This design was run with a modified .lib file in place of the original IHP SG13G2 PDK's. Gate delays, capacitances and power were changed (see the excerpt below), so these are not the results of the original IHP SG13G2. The PDK's .lef, .gds and wire RC files are unchanged.

[src/rtl/xc_aesmix.sv]
// AES MixColumns / InvMixColumns on one 32-bit column with the AddRoundKey XOR folded in.
// ITERATIVE=1 shares one GF(2^8) constant-multiply network over four cycles; ITERATIVE=0 is combinational.
module xc_aesmix #(
  parameter int unsigned ITERATIVE = 1
) (
  input  logic        clock,
  input  logic        reset,
  input  logic        valid,
  input  logic [31:0] rs1,
  input  logic [31:0] rs2,
  input  logic        enc,
  output logic        ready,
  output logic [31:0] result
);

  localparam int unsigned COL_W  = 32;
  localparam int unsigned BYTE_W = 8;
  localparam int unsigned CNT_W  = 2;

  function automatic logic [BYTE_W-1:0] xtime(input logic [BYTE_W-1:0] x);
    return {x[6:0], 1'b0} ^ (x[7] ? 8'h1b : 8'h00);
  endfunction

  // One output byte: row {2,3,1,1} (enc) or {E,B,D,9} (dec) applied to {x3,x2,x1,x0}.
  function automatic logic [BYTE_W-1:0] mix_byte(input logic [COL_W-1:0] col,
                                                 input logic             fwd);
    logic [BYTE_W-1:0] x  [4];
    logic [BYTE_W-1:0] x2 [4];
    logic [BYTE_W-1:0] x4 [4];
    logic [BYTE_W-1:0] x8 [4];
    logic [BYTE_W-1:0] m_enc;
    logic [BYTE_W-1:0] m_dec;
    for (int j = 0; j < 4; j++) begin
      x[j]  = col[BYTE_W*j +: BYTE_W];
      x2[j] = xtime(x[j]);
      x4[j] = xtime(x2[j]);
      x8[j] = xtime(x4[j]);
    end
    m_enc = x2[0] ^ (x2[1] ^ x[1]) ^ x[2] ^ x[3];
    m_dec = (x8[0] ^ x4[0] ^ x2[0]) ^ (x8[1] ^ x2[1] ^ x[1])
          ^ (x8[2] ^ x4[2] ^ x[2]) ^ (x8[3] ^ x[3]);
    return fwd ? m_enc : m_dec;
  endfunction

  // Rotate right by sel bytes so byte c[sel] lands in the low lane.
  function automatic logic [COL_W-1:0] rotr(input logic [COL_W-1:0] col,
                                            input logic [CNT_W-1:0] sel);
    logic [COL_W-1:0] r;
    r = col;
    case (sel)
      2'd0: r = col;
      2'd1: r = {col[7:0],  col[31:8]};
      2'd2: r = {col[15:0], col[31:16]};
      2'd3: r = {col[23:0], col[31:24]};
      default: r = col;
    endcase
    return r;
  endfunction

  generate
    if (ITERATIVE != 0) begin : g_iter
      typedef enum logic [1:0] {IDLE, BUSY, DONE} state_t;

      state_t            state_q, state_d;
      logic [CNT_W-1:0]  cnt_q;
      logic [COL_W-1:0]  opnd_q;
      logic [COL_W-1:0]  key_q;
      logic [COL_W-1:0]  acc_q;
      logic              enc_q;
      logic              ready_q;
      logic [COL_W-1:0]  result_q;
      logic              load;
      logic              step;
      logic              finish;
      logic [BYTE_W-1:0] byte_val;
      logic [COL_W-1:0]  final_col;

      always_ff @(posedge clock or posedge reset) begin
        if (reset) state_q <= IDLE;
        else       state_q <= state_d;
      end

      // Dropping valid while BUSY aborts the operation without a ready pulse.
      always_comb begin
        state_d = state_q;
        load    = 1'b0;
        step    = 1'b0;
        finish  = 1'b0;
        case (state_q)
          IDLE: begin
            if (valid) begin
              load    = 1'b1;
              state_d = BUSY;
            end
          end
          BUSY: begin
            if (!valid) begin
              state_d = IDLE;
            end else begin
              step = 1'b1;
              if (cnt_q == CNT_W'(3)) begin
                finish  = 1'b1;
                state_d = DONE;
              end
            end
          end
          DONE:    state_d = IDLE;
          default: state_d = IDLE;
        endcase
      end

      assign byte_val  = mix_byte(rotr(opnd_q, cnt_q), enc_q);
      assign final_col = {byte_val, acc_q[23:0]};

      always_ff @(posedge clock or posedge reset) begin
        if (reset) begin
          cnt_q    <= '0;
          opnd_q   <= '0;
          key_q    <= '0;
          acc_q    <= '0;
          enc_q    <= 1'b0;
          ready_q  <= 1'b0;
          result_q <= '0;
        end else begin
          ready_q <= finish;
          if (load) begin
            opnd_q <= enc ? rs1 : (rs1 ^ rs2);
            key_q  <= rs2;
            enc_q  <= enc;
            cnt_q  <= '0;
          end
          if (step) begin
            acc_q[BYTE_W*cnt_q +: BYTE_W] <= byte_val;
            cnt_q <= cnt_q + CNT_W'(1);
          end
          // Result register is written only on completion, so it holds across IDLE and aborts.
          if (finish) begin
            result_q <= enc_q ? (final_col ^ key_q) : final_col;
          end
        end
      end

      assign ready  = ready_q;
      assign result = result_q;
    end else begin : g_comb
      logic [COL_W-1:0] col;
      logic [COL_W-1:0] mixed;

      always_comb begin
        col   = enc ? rs1 : (rs1 ^ rs2);
        mixed = '0;
        for (int i = 0; i < 4; i++) begin
          mixed[BYTE_W*i +: BYTE_W] = mix_byte(rotr(col, CNT_W'(i)), enc);
        end
      end

      assign ready  = valid;
      assign result = valid ? (enc ? (mixed ^ rs2) : mixed) : '0;
    end
  endgenerate

endmodule
[config.mk]
export PLATFORM = ihp-sg13g2
export DESIGN_NAME = xc_aesmix
export DESIGN_NICKNAME = d
export VERILOG_FILES = /design/src/rtl/xc_aesmix.sv
export SDC_FILE = /design/constraint.sdc
export NUM_CORES = 1
export LEC_CHECK = 0
export BUFFER_PORTS_ARGS = -buffer_cell sg13g2_buf_1
export CAP_MARGIN = 15
export CORE_UTILIZATION = 45
export DETAILED_ROUTE_END_ITERATION = 6
export GPL_ROUTABILITY_DRIVEN = 0
export LIB_FILES = /design/modified/sg13g2_stdcell_typ_1p20V_25C.lib
export PLACE_DENSITY = 0.68
export SYNTH_ARGS = -nofsm -noshare
export SYNTH_HDL_FRONTEND = slang
export SYNTH_SLANG_ARGS = --single-unit
[constraint.sdc]
create_clock -name clock -period 3.4 [get_ports clock]
set_input_delay 0.17 -clock clock [delete_from_list [all_inputs] [get_ports clock]]
set_output_delay 0.17 -clock clock [all_outputs]
set_load 0.005 [all_outputs]
[ihp-sg13g2_excerpts/config.mk]
# Some lines of ihp-sg13g2/config.mk
# The design's config.mk overrides what is set with ?=.
export DONT_USE_CELLS += \
sg13g2_lgcp_1 \
sg13g2_sighold \
sg13g2_slgcp_1 \
sg13g2_dfrbp_2
export CORE_MARGIN ?= 17.5
export PLACE_DENSITY ?= 0.65
export MIN_ROUTING_LAYER    ?= Metal2
export MAX_ROUTING_LAYER    ?= Metal5
[ihp-sg13g2_excerpts/tech.lef]
# Some lines of ihp-sg13g2/lef/sg13g2_tech.lef
LAYER Metal1
  TYPE ROUTING ;
  DIRECTION HORIZONTAL ;
  PITCH 0.42 ;
  WIDTH 0.16 ;
END Metal1
LAYER Metal2
  TYPE ROUTING ;
  DIRECTION VERTICAL ;
  PITCH 0.48 ;
  WIDTH 0.20 ;
END Metal2
LAYER Metal3
  TYPE ROUTING ;
  DIRECTION HORIZONTAL ;
  PITCH 0.42 ;
  WIDTH 0.20 ;
END Metal3
LAYER Metal4
  TYPE ROUTING ;
  DIRECTION VERTICAL ;
  PITCH 0.48 ;
  WIDTH 0.20 ;
END Metal4
LAYER Metal5
  TYPE ROUTING ;
  DIRECTION HORIZONTAL ;
  PITCH 0.42 ;
  WIDTH 0.20 ;
END Metal5
# Some lines of ihp-sg13g2/lef/sg13g2_stdcell.lef
SITE CoreSite
  CLASS CORE ;
  SIZE 0.48 BY 3.78 ;
END CoreSite
[ihp-sg13g2_excerpts/setRC.tcl]
# Some lines of ihp-sg13g2/setRC.tcl
# Resistance in kohm and capacitance in pF, per um of wire. Final timing uses extracted values instead.
set_layer_rc -layer Metal2 -resistance 2.53519E-03 -capacitance 1.69121E-04
set_layer_rc -layer Metal3 -resistance 1.54329E-03 -capacitance 1.82832E-04
set_layer_rc -layer Metal4 -resistance 6.31424E-04 -capacitance 1.66454E-04
set_layer_rc -layer Metal5 -resistance 6.84051E-04 -capacitance 8.57431E-05
set_wire_rc -signal -resistance 2.07259E-03 -capacitance 1.73072E-04
set_wire_rc -clock -resistance 2.48603E-03 -capacitance 1.44812E-04
[ihp-sg13g2_excerpts/modified/cells.lib]
/* modified .lib (not the original values) */
/* Excerpt of the modified library that the flow read. Cells: for some kinds of gate, the type with
   the most total area after synthesis. Some cells of the worst setup path after layout are
   included. Delay tables are given for some arcs of that path, cut to the rows and columns near its
   slews and loads. Where several tables fit an arc's edges, the slowest sets its delay; tables that
   set no delay on this path are left out. The other tables are samples, cut to their first index
   points. Everything else is left out. */
/* /design/modified/sg13g2_stdcell_typ_1p20V_25C.lib (modified) */
library (sg13g2_stdcell_typ_1p20V_25C) {
  delay_model : table_lookup;
  capacitive_load_unit (1,pf);
  leakage_power_unit : "1pW";
  time_unit : "1ns";
  voltage_unit : "1V";
  nom_voltage : 1.2;
  power_lut_template (POWER_7x7ds1) {
    variable_1 : input_transition_time;
    variable_2 : total_output_net_capacitance;
  }
  lu_table_template (TIMING_DELAY_7x7ds1) {
    variable_1 : input_net_transition;
    variable_2 : total_output_net_capacitance;
  }
  power_lut_template (passive_POWER_7x1ds1) {
    variable_1 : input_transition_time;
  }
  cell (sg13g2_a21oi_1) {
    area : 9.072;
    cell_leakage_power : 125.925;
    pin (Y) {
      direction : "output";
      function : "!((A1*A2)+B1)";
    }
    pin (A1) {
      direction : "input";
      capacitance : 0.00268239;
    }
    pin (A2) {
      direction : "input";
      capacitance : 0.00271405;
    }
    pin (B1) {
      direction : "input";
      capacitance : 0.00256168;
    }
  }
  cell (sg13g2_a21oi_2) {
    area : 14.5152;
    pin (Y) {
      direction : "output";
      function : "!((A1*A2)+B1)";
      timing () {
        related_pin : "A2";
        timing_sense : negative_unate;
        timing_type : combinational;
        cell_fall (TIMING_DELAY_7x7ds1) {
          index_1 ("0.0966, 0.174");
          index_2 ("0.001, 0.0468");
          values ( \
            "0.0673265, 0.171806", \
            "0.0849039, 0.203428" \
          );
        }
      }
    }
    pin (A1) {
      direction : "input";
      capacitance : 0.00517361;
    }
    pin (A2) {
      direction : "input";
      capacitance : 0.00541145;
    }
    pin (B1) {
      direction : "input";
      capacitance : 0.0050197;
    }
  }
  cell (sg13g2_and2_1) {
    area : 9.072;
    cell_leakage_power : 181.645;
    pin (X) {
      direction : "output";
      function : "(A*B)";
      timing () {
        related_pin : "A";
        timing_sense : positive_unate;
        timing_type : combinational;
        cell_rise (TIMING_DELAY_7x7ds1) {
          index_1 ("0.0186, 0.0966, 0.174");
          index_2 ("0.001, 0.0234");
          values ( \
            "0.0928165, 0.189115", \
            "0.137882, 0.235543", \
            "0.167455, 0.266273" \
          );
        }
      }
    }
    pin (A) {
      direction : "input";
      capacitance : 0.00233916;
    }
    pin (B) {
      direction : "input";
      capacitance : 0.00233323;
    }
  }
  cell (sg13g2_buf_1) {
    area : 7.2576;
    cell_leakage_power : 153.341;
    pin (X) {
      direction : "output";
      function : "A";
      timing () {
        related_pin : "A";
        timing_sense : positive_unate;
        timing_type : combinational;
        cell_rise (TIMING_DELAY_7x7ds1) {
          index_1 ("0.0186, 0.0966, 0.174");
          index_2 ("0.0234, 0.039, 0.0648");
          values ( \
            "0.0980178, 0.135057, 0.196196", \
            "0.126844, 0.163944, 0.224986", \
            "0.145162, 0.182192, 0.243337" \
          );
        }
      }
    }
    pin (A) {
      direction : "input";
      capacitance : 0.00151647;
    }
  }
  cell (sg13g2_dfrbpq_1) {
    area : 48.9888;
    cell_leakage_power : 924.034;
    pin (Q) {
      direction : "output";
      function : "IQ";
      timing () {
        related_pin : "CLK";
        timing_sense : non_unate;
        timing_type : rising_edge;
        cell_rise (TIMING_DELAY_7x7ds1) {
          index_1 ("0.0186, 0.0966");
          index_2 ("0.0234, 0.039, 0.0648");
          values ( \
            "0.252574, 0.301954, 0.383886", \
            "0.29606, 0.345573, 0.427096" \
          );
        }
      }
    }
    pin (CLK) {
      direction : "input";
      capacitance : 0.00276968;
      internal_power () {
        rise_power (passive_POWER_7x1ds1) {
          index_1 ("0.0186, 0.0966");
          values ( \
            "0.0109363, 0.0105539" \
          );
        }
      }
    }
    pin (D) {
      direction : "input";
      capacitance : 0.00141962;
    }
    pin (RESET_B) {
      direction : "input";
      capacitance : 0.00508666;
    }
    ff (IQ,IQN) {
      clear : "RESET_B'";
      clocked_on : "CLK";
      next_state : "D";
    }
  }
  cell (sg13g2_inv_1) {
    area : 5.4432;
    cell_leakage_power : 76.8639;
    pin (Y) {
      direction : "output";
      function : "!(A)";
      timing () {
        related_pin : "A";
        timing_sense : negative_unate;
        timing_type : combinational;
        cell_rise (TIMING_DELAY_7x7ds1) {
          index_1 ("0.0186, 0.0966, 0.174");
          index_2 ("0.001, 0.0234");
          values ( \
            "0.0189195, 0.0781051", \
            "0.0366467, 0.117189", \
            "0.0455026, 0.148148" \
          );
        }
      }
    }
    pin (A) {
      direction : "input";
      capacitance : 0.00200722;
    }
  }
  cell (sg13g2_mux2_1) {
    area : 18.144;
    cell_leakage_power : 472.971;
    pin (X) {
      direction : "output";
      function : "(!S*A0)+(S*A1)";
      timing () {
        related_pin : "A0";
        timing_sense : positive_unate;
        timing_type : combinational;
        cell_fall (TIMING_DELAY_7x7ds1) {
          index_1 ("0.0186, 0.0966");
          index_2 ("0.001, 0.0234, 0.039");
          values ( \
            "0.137031, 0.241979, 0.294821", \
            "0.181584, 0.288069, 0.341175" \
          );
        }
      }
      internal_power () {
        related_pin : "S";
        rise_power (POWER_7x7ds1) {
          index_1 ("0.0186, 0.0966, 0.174");
          index_2 ("0.001, 0.0234");
          values ( \
            "0.00916754, 0.00955194", \
            "0.00907528, 0.0094402", \
            "0.00904377, 0.00933718" \
          );
        }
      }
    }
    pin (A0) {
      direction : "input";
      capacitance : 0.00230786;
    }
    pin (A1) {
      direction : "input";
      capacitance : 0.00239423;
    }
    pin (S) {
      direction : "input";
      capacitance : 0.00419176;
    }
  }
  cell (sg13g2_nand2_1) {
    area : 7.2576;
    cell_leakage_power : 150.304;
    pin (Y) {
      direction : "output";
      function : "!(A*B)";
      timing () {
        related_pin : "A";
        timing_sense : negative_unate;
        timing_type : combinational;
        cell_rise (TIMING_DELAY_7x7ds1) {
          index_1 ("0.0186, 0.0966, 0.174");
          index_2 ("0.001, 0.0234, 0.039");
          values ( \
            "0.0247626, 0.0946777, 0.141805", \
            "0.0476391, 0.141169, 0.189977", \
            "0.0590554, 0.178006, 0.232643" \
          );
        }
      }
    }
    pin (A) {
      direction : "input";
      capacitance : 0.00216445;
    }
    pin (B) {
      direction : "input";
      capacitance : 0.00223359;
    }
  }
  cell (sg13g2_nor2b_1) {
    area : 9.072;
    cell_leakage_power : 208.413;
    pin (Y) {
      direction : "output";
      function : "!(A+!B_N)";
      timing () {
        related_pin : "A";
        timing_sense : negative_unate;
        timing_type : combinational;
        cell_rise (TIMING_DELAY_7x7ds1) {
          index_1 ("0.0186, 0.0966");
          index_2 ("0.001, 0.0234");
          values ( \
            "0.0360284, 0.17145", \
            "0.0594192, 0.207427" \
          );
        }
      }
    }
    pin (A) {
      direction : "input";
      capacitance : 0.00225108;
    }
    pin (B_N) {
      direction : "input";
      capacitance : 0.00174477;
    }
  }
  cell (sg13g2_o21ai_1) {
    area : 9.072;
    cell_leakage_power : 188.694;
    pin (Y) {
      direction : "output";
      function : "!((A1+A2)*B1)";
      timing () {
        related_pin : "A1";
        timing_sense : negative_unate;
        timing_type : combinational;
        cell_rise (TIMING_DELAY_7x7ds1) {
          index_1 ("0.0186, 0.0966, 0.174");
          index_2 ("0.001, 0.0234, 0.039");
          values ( \
            "0.0995938, 0.333204, 0.493166", \
            "0.142069, 0.381488, 0.541871", \
            "0.169687, 0.42281, 0.583781" \
          );
        }
      }
    }
    pin (A1) {
      direction : "input";
      capacitance : 0.00229265;
    }
    pin (A2) {
      direction : "input";
      capacitance : 0.00227161;
    }
    pin (B1) {
      direction : "input";
      capacitance : 0.00218255;
    }
  }
  cell (sg13g2_or4_1) {
    area : 14.5152;
    cell_leakage_power : 124.109;
    pin (X) {
      direction : "output";
      function : "(A+B+C+D)";
      timing () {
        related_pin : "A";
        timing_sense : positive_unate;
        timing_type : combinational;
        cell_rise (TIMING_DELAY_7x7ds1) {
          index_1 ("0.0186, 0.0966");
          index_2 ("0.001, 0.0234");
          values ( \
            "0.055391, 0.112497", \
            "0.0907166, 0.147697" \
          );
        }
      }
    }
    pin (A) {
      direction : "input";
      capacitance : 0.00251021;
    }
    pin (B) {
      direction : "input";
      capacitance : 0.00242224;
    }
    pin (C) {
      direction : "input";
      capacitance : 0.00239046;
    }
    pin (D) {
      direction : "input";
      capacitance : 0.00231082;
    }
  }
  cell (sg13g2_xnor2_1) {
    area : 14.5152;
    cell_leakage_power : 389.534;
    pin (Y) {
      direction : "output";
      function : "!(A^B)";
      timing () {
        related_pin : "A";
        timing_sense : positive_unate;
        timing_type : combinational;
        when : "B";
        cell_rise (TIMING_DELAY_7x7ds1) {
          index_1 ("0.0186, 0.0966, 0.174");
          index_2 ("0.001, 0.0234");
          values ( \
            "0.0896975, 0.173311", \
            "0.127809, 0.212634", \
            "0.153879, 0.24007" \
          );
        }
      }
      internal_power () {
        related_pin : "B";
        rise_power (POWER_7x7ds1) {
          index_1 ("0.0186, 0.0966, 0.174");
          index_2 ("0.001, 0.0234");
          values ( \
            "0.00827285, 0.00823846", \
            "0.00792217, 0.00808612", \
            "0.00792797, 0.00810062" \
          );
        }
      }
    }
    pin (A) {
      direction : "input";
      capacitance : 0.00387904;
    }
    pin (B) {
      direction : "input";
      capacitance : 0.00351093;
    }
  }
}
The following results are with the modified .lib, not the original.
-- After elaboration in Yosys (flattened, before gate mapping)
Cells that the tools add are included.
- register bits: 134
- output and inout bits: 33
- word-level logic and storage cells: 79
- $add $sub $neg: 2
- equality and inequality tests: 6
- shifts and indexed selects: 2
- muxes and demuxes: 29
- bitwise operators: 28
- reductions and logical operators: 4
- operators by type and width (cell ; number):
    $pmux W32 S4 ; 1
    $xor A8 B8 Y8 ; 14
    $xor A8 B5 Y8 ; 12
    $mux W32 ; 2
    $xor A32 B32 Y32 ; 2
    $mux W5 ; 12
    $neg A5 Y34 ; 1
    $shift A8 B34 Y32 const A ; 1
    $shiftx A8 B34 Y32 ; 1
    $bwmux W32 ; 1
    $mux W2 ; 5
    $mux W8 ; 1
    $mux W1 ; 6
    $eq A2 B1 Y1 const B ; 2
    $eq A2 B2 Y1 const B ; 2
    $logic_not A2 Y1 ; 2
    $pmux W2 S2 ; 1
    $ne A3 B3 Y1 const B ; 1
    $add A2 B1 Y2 const B ; 1
    $ne A2 B2 Y1 const B ; 1
    $reduce_and A2 Y1 ; 1
    $reduce_bool A2 Y1 ; 1

-- Depth between registers and ports, before layout
- depth in word-level cells: 16
- mapped depth: 15
- gate-level depth less buffers: 9

-- Worst setup path after synthesis
Ideal clock, no wire load.
- path kind: flip-flop to flip-flop
- start point: register g_iter.cnt_q[0]
- end point: register g_iter.acc_q[19]
- setup time: 0.157 ns
- arrival: 1.737 ns
- required time: 3.243 ns
- slack: 1.507 ns
- stages on the path, launching flop included: 11
- clock period less this slack: 1.893 ns
- path through: dfrbpq_1 > buf_16 > mux4_1 > xnor2_1 > xnor2_1 > xnor2_1 > xnor2_1 > xnor2_1 > xnor2_1 > mux2_2 > o21ai_1
- word-level cells in the longest chain between the ends: 14
- elaborated cells on any way between the ends: 48
- ends and longest elaborated chain (element ; RTL line ; RTL):
    from (decl) ; 65 ; logic [CNT_W-1:0] cnt_q;
    from (signal assigned) ; 134 ; cnt_q <= cnt_q + CNT_W'(1);
    $eq A2 B2 Y1 (tied with other cells) ; 50 ; case (sel)
    $pmux W32 S4 ; 50 ;
    $xor A8 B5 Y8 or $mux W5 (tied branches) (2 in a row) ; 21 ; return {x[6:0], 1'b0} ^ (x[7] ? 8'h1b : 8'h00);
    $mux W5 or $xor A8 B5 Y8 (tied branches) ; 21 ;
    $xor A8 B5 Y8 ; 21 ;
    $xor A8 B8 Y8 (3 in a row) ; 40 ; m_dec = (x8[0] ^ x4[0] ^ x2[0]) ^ (x8[1] ^ x2[1] ^ x[1])
    $xor A8 B8 Y8 (2 in a row) ; 41 ; ^ (x8[2] ^ x4[2] ^ x[2]) ^ (x8[3] ^ x[3]);
    $mux W8 ; 42 ; return fwd ? m_enc : m_dec;
    $shiftx A8 B34 Y32 ; 133 ; acc_q[BYTE_W*cnt_q +: BYTE_W] <= byte_val;
    $bwmux W32 (*) ; 133 ;
    to (signal, indexed assignment) ; 133 ;
    to (decl) ; 68 ; logic [COL_W-1:0] acc_q;
Mark *: on every way between the ends. The rest lies on a longest branch, timed or not.
A chain may end at the register's enable or synchronous reset.

-- Worst setup path in the final report
- start point: register g_iter.cnt_q[0]
- end point: register g_iter.acc_q[4]
Same word-level chain as after synthesis.

-- Cells and area after synthesis, for the excerpt's cell types
- cells by type (cell ; number ; total area (µm²)):
    dfrbpq_1 ; 126 ; 6172.6
    xnor2_1 ; 100 ; 1451.5
    mux2_1 ; 59 ; 1070.5
    nand2_1 ; 120 ; 870.9
    o21ai_1 ; 93 ; 843.7
    buf_1 ; 61 ; 442.7
    nor2b_1 ; 48 ; 435.5
    a21oi_1 ; 34 ; 308.4
    inv_1 ; 17 ; 92.5
    and2_1 ; 6 ; 54.4
    or4_1 ; 3 ; 43.5
    a21oi_2 ; 1 ; 14.5
    types not in the excerpt (18) ; 199 ; 2847.7
    all cells ; 867 ; 14648.6

-- Worst setup path after layout, arc by arc
Extracted parasitics: loads include the wires, and delays are computed at the effective capacitance, not at the whole load.
- path kind: flip-flop to flip-flop
- clock arrival at the launching flip-flop: 0.2639 ns
- arcs (cell ; pins ; edge in and out ; input wire delay (ns) ; slew at the input (ns) ; output load (pF) ; arc delay (ns) ; output arrival (ns)):
    dfrbpq_1 ; CLK->Q ; rise->rise ; 0.0000 ; 0.0204 ; 0.0265 ; 0.2634 ; 0.5273
    buf_1 ; A->X ; rise->rise ; 0.0001 ; 0.1292 ; 0.0250 ; 0.1383 ; 0.6658
    buf_1 ; A->X ; rise->rise ; 0.0002 ; 0.0923 ; 0.0334 ; 0.1488 ; 0.8149
    buf_1 ; A->X ; rise->rise ; 0.0003 ; 0.1205 ; 0.0377 ; 0.1663 ; 0.9815
    mux4_1 ; S0->X ; rise->fall ; 0.0001 ; 0.1352 ; 0.0087 ; 0.3876 ; 1.3692
    xnor2_1 ; B->Y ; fall->rise ; 0.0001 ; 0.0775 ; 0.0053 ; 0.1172 ; 1.4864
    xnor2_1 ; A->Y ; rise->rise ; 0.0000 ; 0.0990 ; 0.0045 ; 0.1418 ; 1.6283
    xnor2_1 ; B->Y ; rise->rise ; 0.0000 ; 0.0969 ; 0.0090 ; 0.1548 ; 1.7831
    xor2_1 ; B->X ; rise->rise ; 0.0000 ; 0.1344 ; 0.0041 ; 0.1658 ; 1.9490
    xnor2_1 ; B->Y ; rise->rise ; 0.0000 ; 0.0922 ; 0.0125 ; 0.1791 ; 2.1281
    xor2_1 ; B->X ; rise->rise ; 0.0002 ; 0.1650 ; 0.0080 ; 0.2039 ; 2.3322
    a21oi_2 ; A2->Y ; rise->fall ; 0.0001 ; 0.1292 ; 0.0134 ; 0.1046 ; 2.4369
    mux2_1 ; A0->X ; fall->fall ; 0.0002 ; 0.0673 ; 0.0026 ; 0.1725 ; 2.6095
- arrival: 2.6095 ns
- required time: 3.5212 ns
- slack: 0.9117 ns

The following results are with the modified .lib, not the original.
==> flow_metrics.env <==
export IMPL_rsz0062_at_grt="no"
export IMPL_fin_cells=1022
export IMPL_avgViaCountPerCell=6.214
export IMPL_fp_dieW_um=215.4
export IMPL_hpwl_um=24240
export IMPL_drc=0
export IMPL_core_area_um2=31980
export IMPL_seq_area_frac_synth_pct=42.14
export IMPL_slowest_delay_ns=0.39
export IMPL_initial_core_util_pct=45.81
export IMPL_track_usage_pct=8.670
export IMPL_finalMaxSlewViolations=0
export IMPL_status="complete, but fails checks"
export IMPL_drt_iter0_markers=336
export IMPL_placed_cell_area_um2=15120
export IMPL_period_minus_slack_ns=2.488
export IMPL_clk_pin_slew_worst_paths_ns=0.02
export IMPL_vias=6351
export IMPL_pin_count=101
export IMPL_crit_path_top_delay_cell="mux4_1"
export IMPL_cts_root_buf="buf_8"
export IMPL_setup_viol=0
export IMPL_fin_area_um2=16660
export IMPL_cts_tree="done"
export IMPL_postSynthAreaPerCell_um2=16.90
export IMPL_die_height_um=215.4
export IMPL_syn_cell_area_um2=14650
export IMPL_rows=47
export IMPL_path_cells="buf_1 > buf_1 > buf_1 > mux4_1 > xnor2_1 > xnor2_1 > xnor2_1 > xor2_1 > xnor2_1 > xor2_1 > a21oi_2 > mux2_1"
export IMPL_syn_inst=867
export IMPL_critical_path_class="reg -> reg"
export IMPL_crit_required_ns=3.52
export IMPL_io_buffers=100
export IMPL_antenna_found_initial=0
export IMPL_min_path_type="in -> reg"
export IMPL_max_clock_freq_mhz=401.9
export IMPL_n_antenna_cell=0
export IMPL_postCtsSetupRepairBufs=0
export IMPL_failed_checks="fanout limit"
export IMPL_maxSlewHeadroom_pct=83.73
export IMPL_worst_setup_path_start_kind="flip-flop"
export IMPL_htree_levels=5
export IMPL_cts_resized_gates=0
export IMPL_synth_seq_cells=126
export IMPL_worstHoldStart="valid"
export IMPL_worst_pin_slew_ns=0.4081
export IMPL_drv_cap=0
export IMPL_fin_skew_ns=0.006017
export IMPL_tns_ns=0
export IMPL_crit_reg2reg_launch="g_iter.cnt_q[0]"
export IMPL_grt_overflow=0
export IMPL_arrival_ns=2.61
export IMPL_clk_latency_ns=0.27
export IMPL_syn_to_final_growth_pct=13.70
export IMPL_grt_pass1_wl_um=45550
export IMPL_final_nets=1090
export IMPL_mostFrequentLayoutCell="buf_1"
export IMPL_power_leakage_nw=1318
export IMPL_peakVddDrop_uv=4945
export IMPL_hold_buffers=0
export IMPL_layout_drive_gt1_share_pct=5.382
export IMPL_drtAntennaViolNets=0
export IMPL_n_tap_cell=0
export IMPL_end_kind="flip-flop"
export IMPL_synthDistinctLibCells=30
export IMPL_crit_path_frequent_cell="xnor2_1"
export IMPL_period_share_pct=73.19
export IMPL_cts_made_buffers=49
export IMPL_drv_fanout=1
export IMPL_first_global_vias=6720
export IMPL_wl_um=29870
export IMPL_grt_max_degree=17
export IMPL_clock_sinks=126
export IMPL_hold_violations=0
export IMPL_first_pass_iters=4
export IMPL_synthesis_nets=935
export IMPL_critical_path_top_delay_family="XOR/XNOR gates"
export IMPL_yosys_warnings=1
export IMPL_post_drt_wl_per_cell_um=29.23
export IMPL_clockBufferDepth=3
export IMPL_worst_path_max_fanout=8
export IMPL_final_cell_mix="buf_1 (194), dfrbpq_1 (126), nand2_1 (120), xnor2_1 (100), o21ai_1 (93)"
export IMPL_critPathBufInv=3
export IMPL_crit_path_start="g_iter.cnt_q[0]"
export IMPL_power_density_nw_per_um2=413.3
export IMPL_place_inst=971
export IMPL_dieArea_um2=46410
-- through the flow --
stage	hold slack [ns]	setup WS, ns	power (W)	util [%]
floorplan	0.2836	0.9582	0.004279	-
global placement	0.3132	1.021	0.004761	47.29
detailed placement	0.3237	0.9345	0.004812	47.29
CTS	0.09079	0.9342	0.006894	52.09
global route	0.09541	0.7179	0.007234	52.09
finish	0.1026	0.9117	0.006885	52.09
-- cells by family (layout without fill, tap and decap cells) --
kind of cell    Yosys count  count (layout)  share of synthesized area [%]
compound gates          168             168                          11.30
buf+inv                 107             262                          7.011
xor+xnor                148             148                          14.67
simple gates            242             242                          13.40
mux                      76              76                          11.48
flops                   126             126                          42.14
-- Yosys cell counts --
library cell  instances  area share (%)
or4_1                 3            0.30
a21o_1                4            0.35
or2_1                 4            0.25
nand4_1               3            0.22
a21oi_1              34             2.1
mux2_2                2            0.27
nor3_1                6            0.37
mux4_1               15             3.9
buf_16                3            0.93
buf_1                61             3.0
nand2_1             120             5.9
xnor2_1             100             9.9
a221oi_1             13             1.3
nand2b_1             13            0.81
and3_1                2            0.17
mux2_1               59             7.3
buf_8                 6            0.97
nor2_1               26             1.3
inv_1                17            0.63
nor2b_1              48             3.0
nor2b_2               1           0.087
buf_4                 6            0.59
buf_2                14            0.87
and2_1                6            0.37
xor2_1               48             4.8
o21ai_1              93             5.8
dfrbpq_1            126              42
nand3_1              10            0.62
a22oi_1              23             1.7
a21oi_2               1           0.099
-- path summary, 6_finish.rpt --
| path | endpoint | slack [ns] | cells after the start |
|---|---|---|---|
| worst max-delay path | g_iter.acc_q[4] | 0.91 | 12 |
| worst min-delay path | g_iter.state_q[0] | 0.10 | 3 |
| worst max register to register | g_iter.acc_q[4] | 0.91 | 12 |
| worst min register to register | result[18] | 0.32 | 2 |
| max in group asynchronous | g_iter.key_q[17] | 2.37 | 6 |
| min in group asynchronous | g_iter.key_q[2] | 0.17 | 2 |
-- state kept, by name, summed over array words and instances, names as in the netlist --
name	cells
g_iter.cnt_q	2
g_iter.acc_q	24
g_iter.state_q	2
result	32
g_iter.opnd_q	32
ready	1
g_iter.key_q	32
g_iter.enc_q	1
-- layout make-up --
cell class | instances | area, um^2
fill | 1817 | 15320
multi-input combinational | 634 | 7450
sequential | 126 | 6173
clock buffer | 51 | 1533
timing repair buffer | 194 | 1408
inverter | 17 | 92.53
-- where the power goes --
part	switching (W)	internal, W
combinational	0.00102	0.00102
clock	0.000476	0.00160
sequential	0.000212	0.00255
-- per-layer routing --
layer | routed length [um] | vias up | global-route usage [%]
Metal5 | 10 | - | 0
Metal2 | 13440 | 2873 | 18.79
Metal4 | 1121 | 2 | 0.3618
Metal1 | - | 3330 | -
Metal3 | 15300 | 146 | 15.77
-- tightest hold or removal path, delay by kind of cell --
kind / cells / cell delay, ns
AO/OA/AOI/OAI: 1 / 0.04
buffers and inverters: 1 / 0.05
AND/OR/NAND/NOR: 1 / 0.07
No activity file was read; power rests on OpenSTA's default activity.
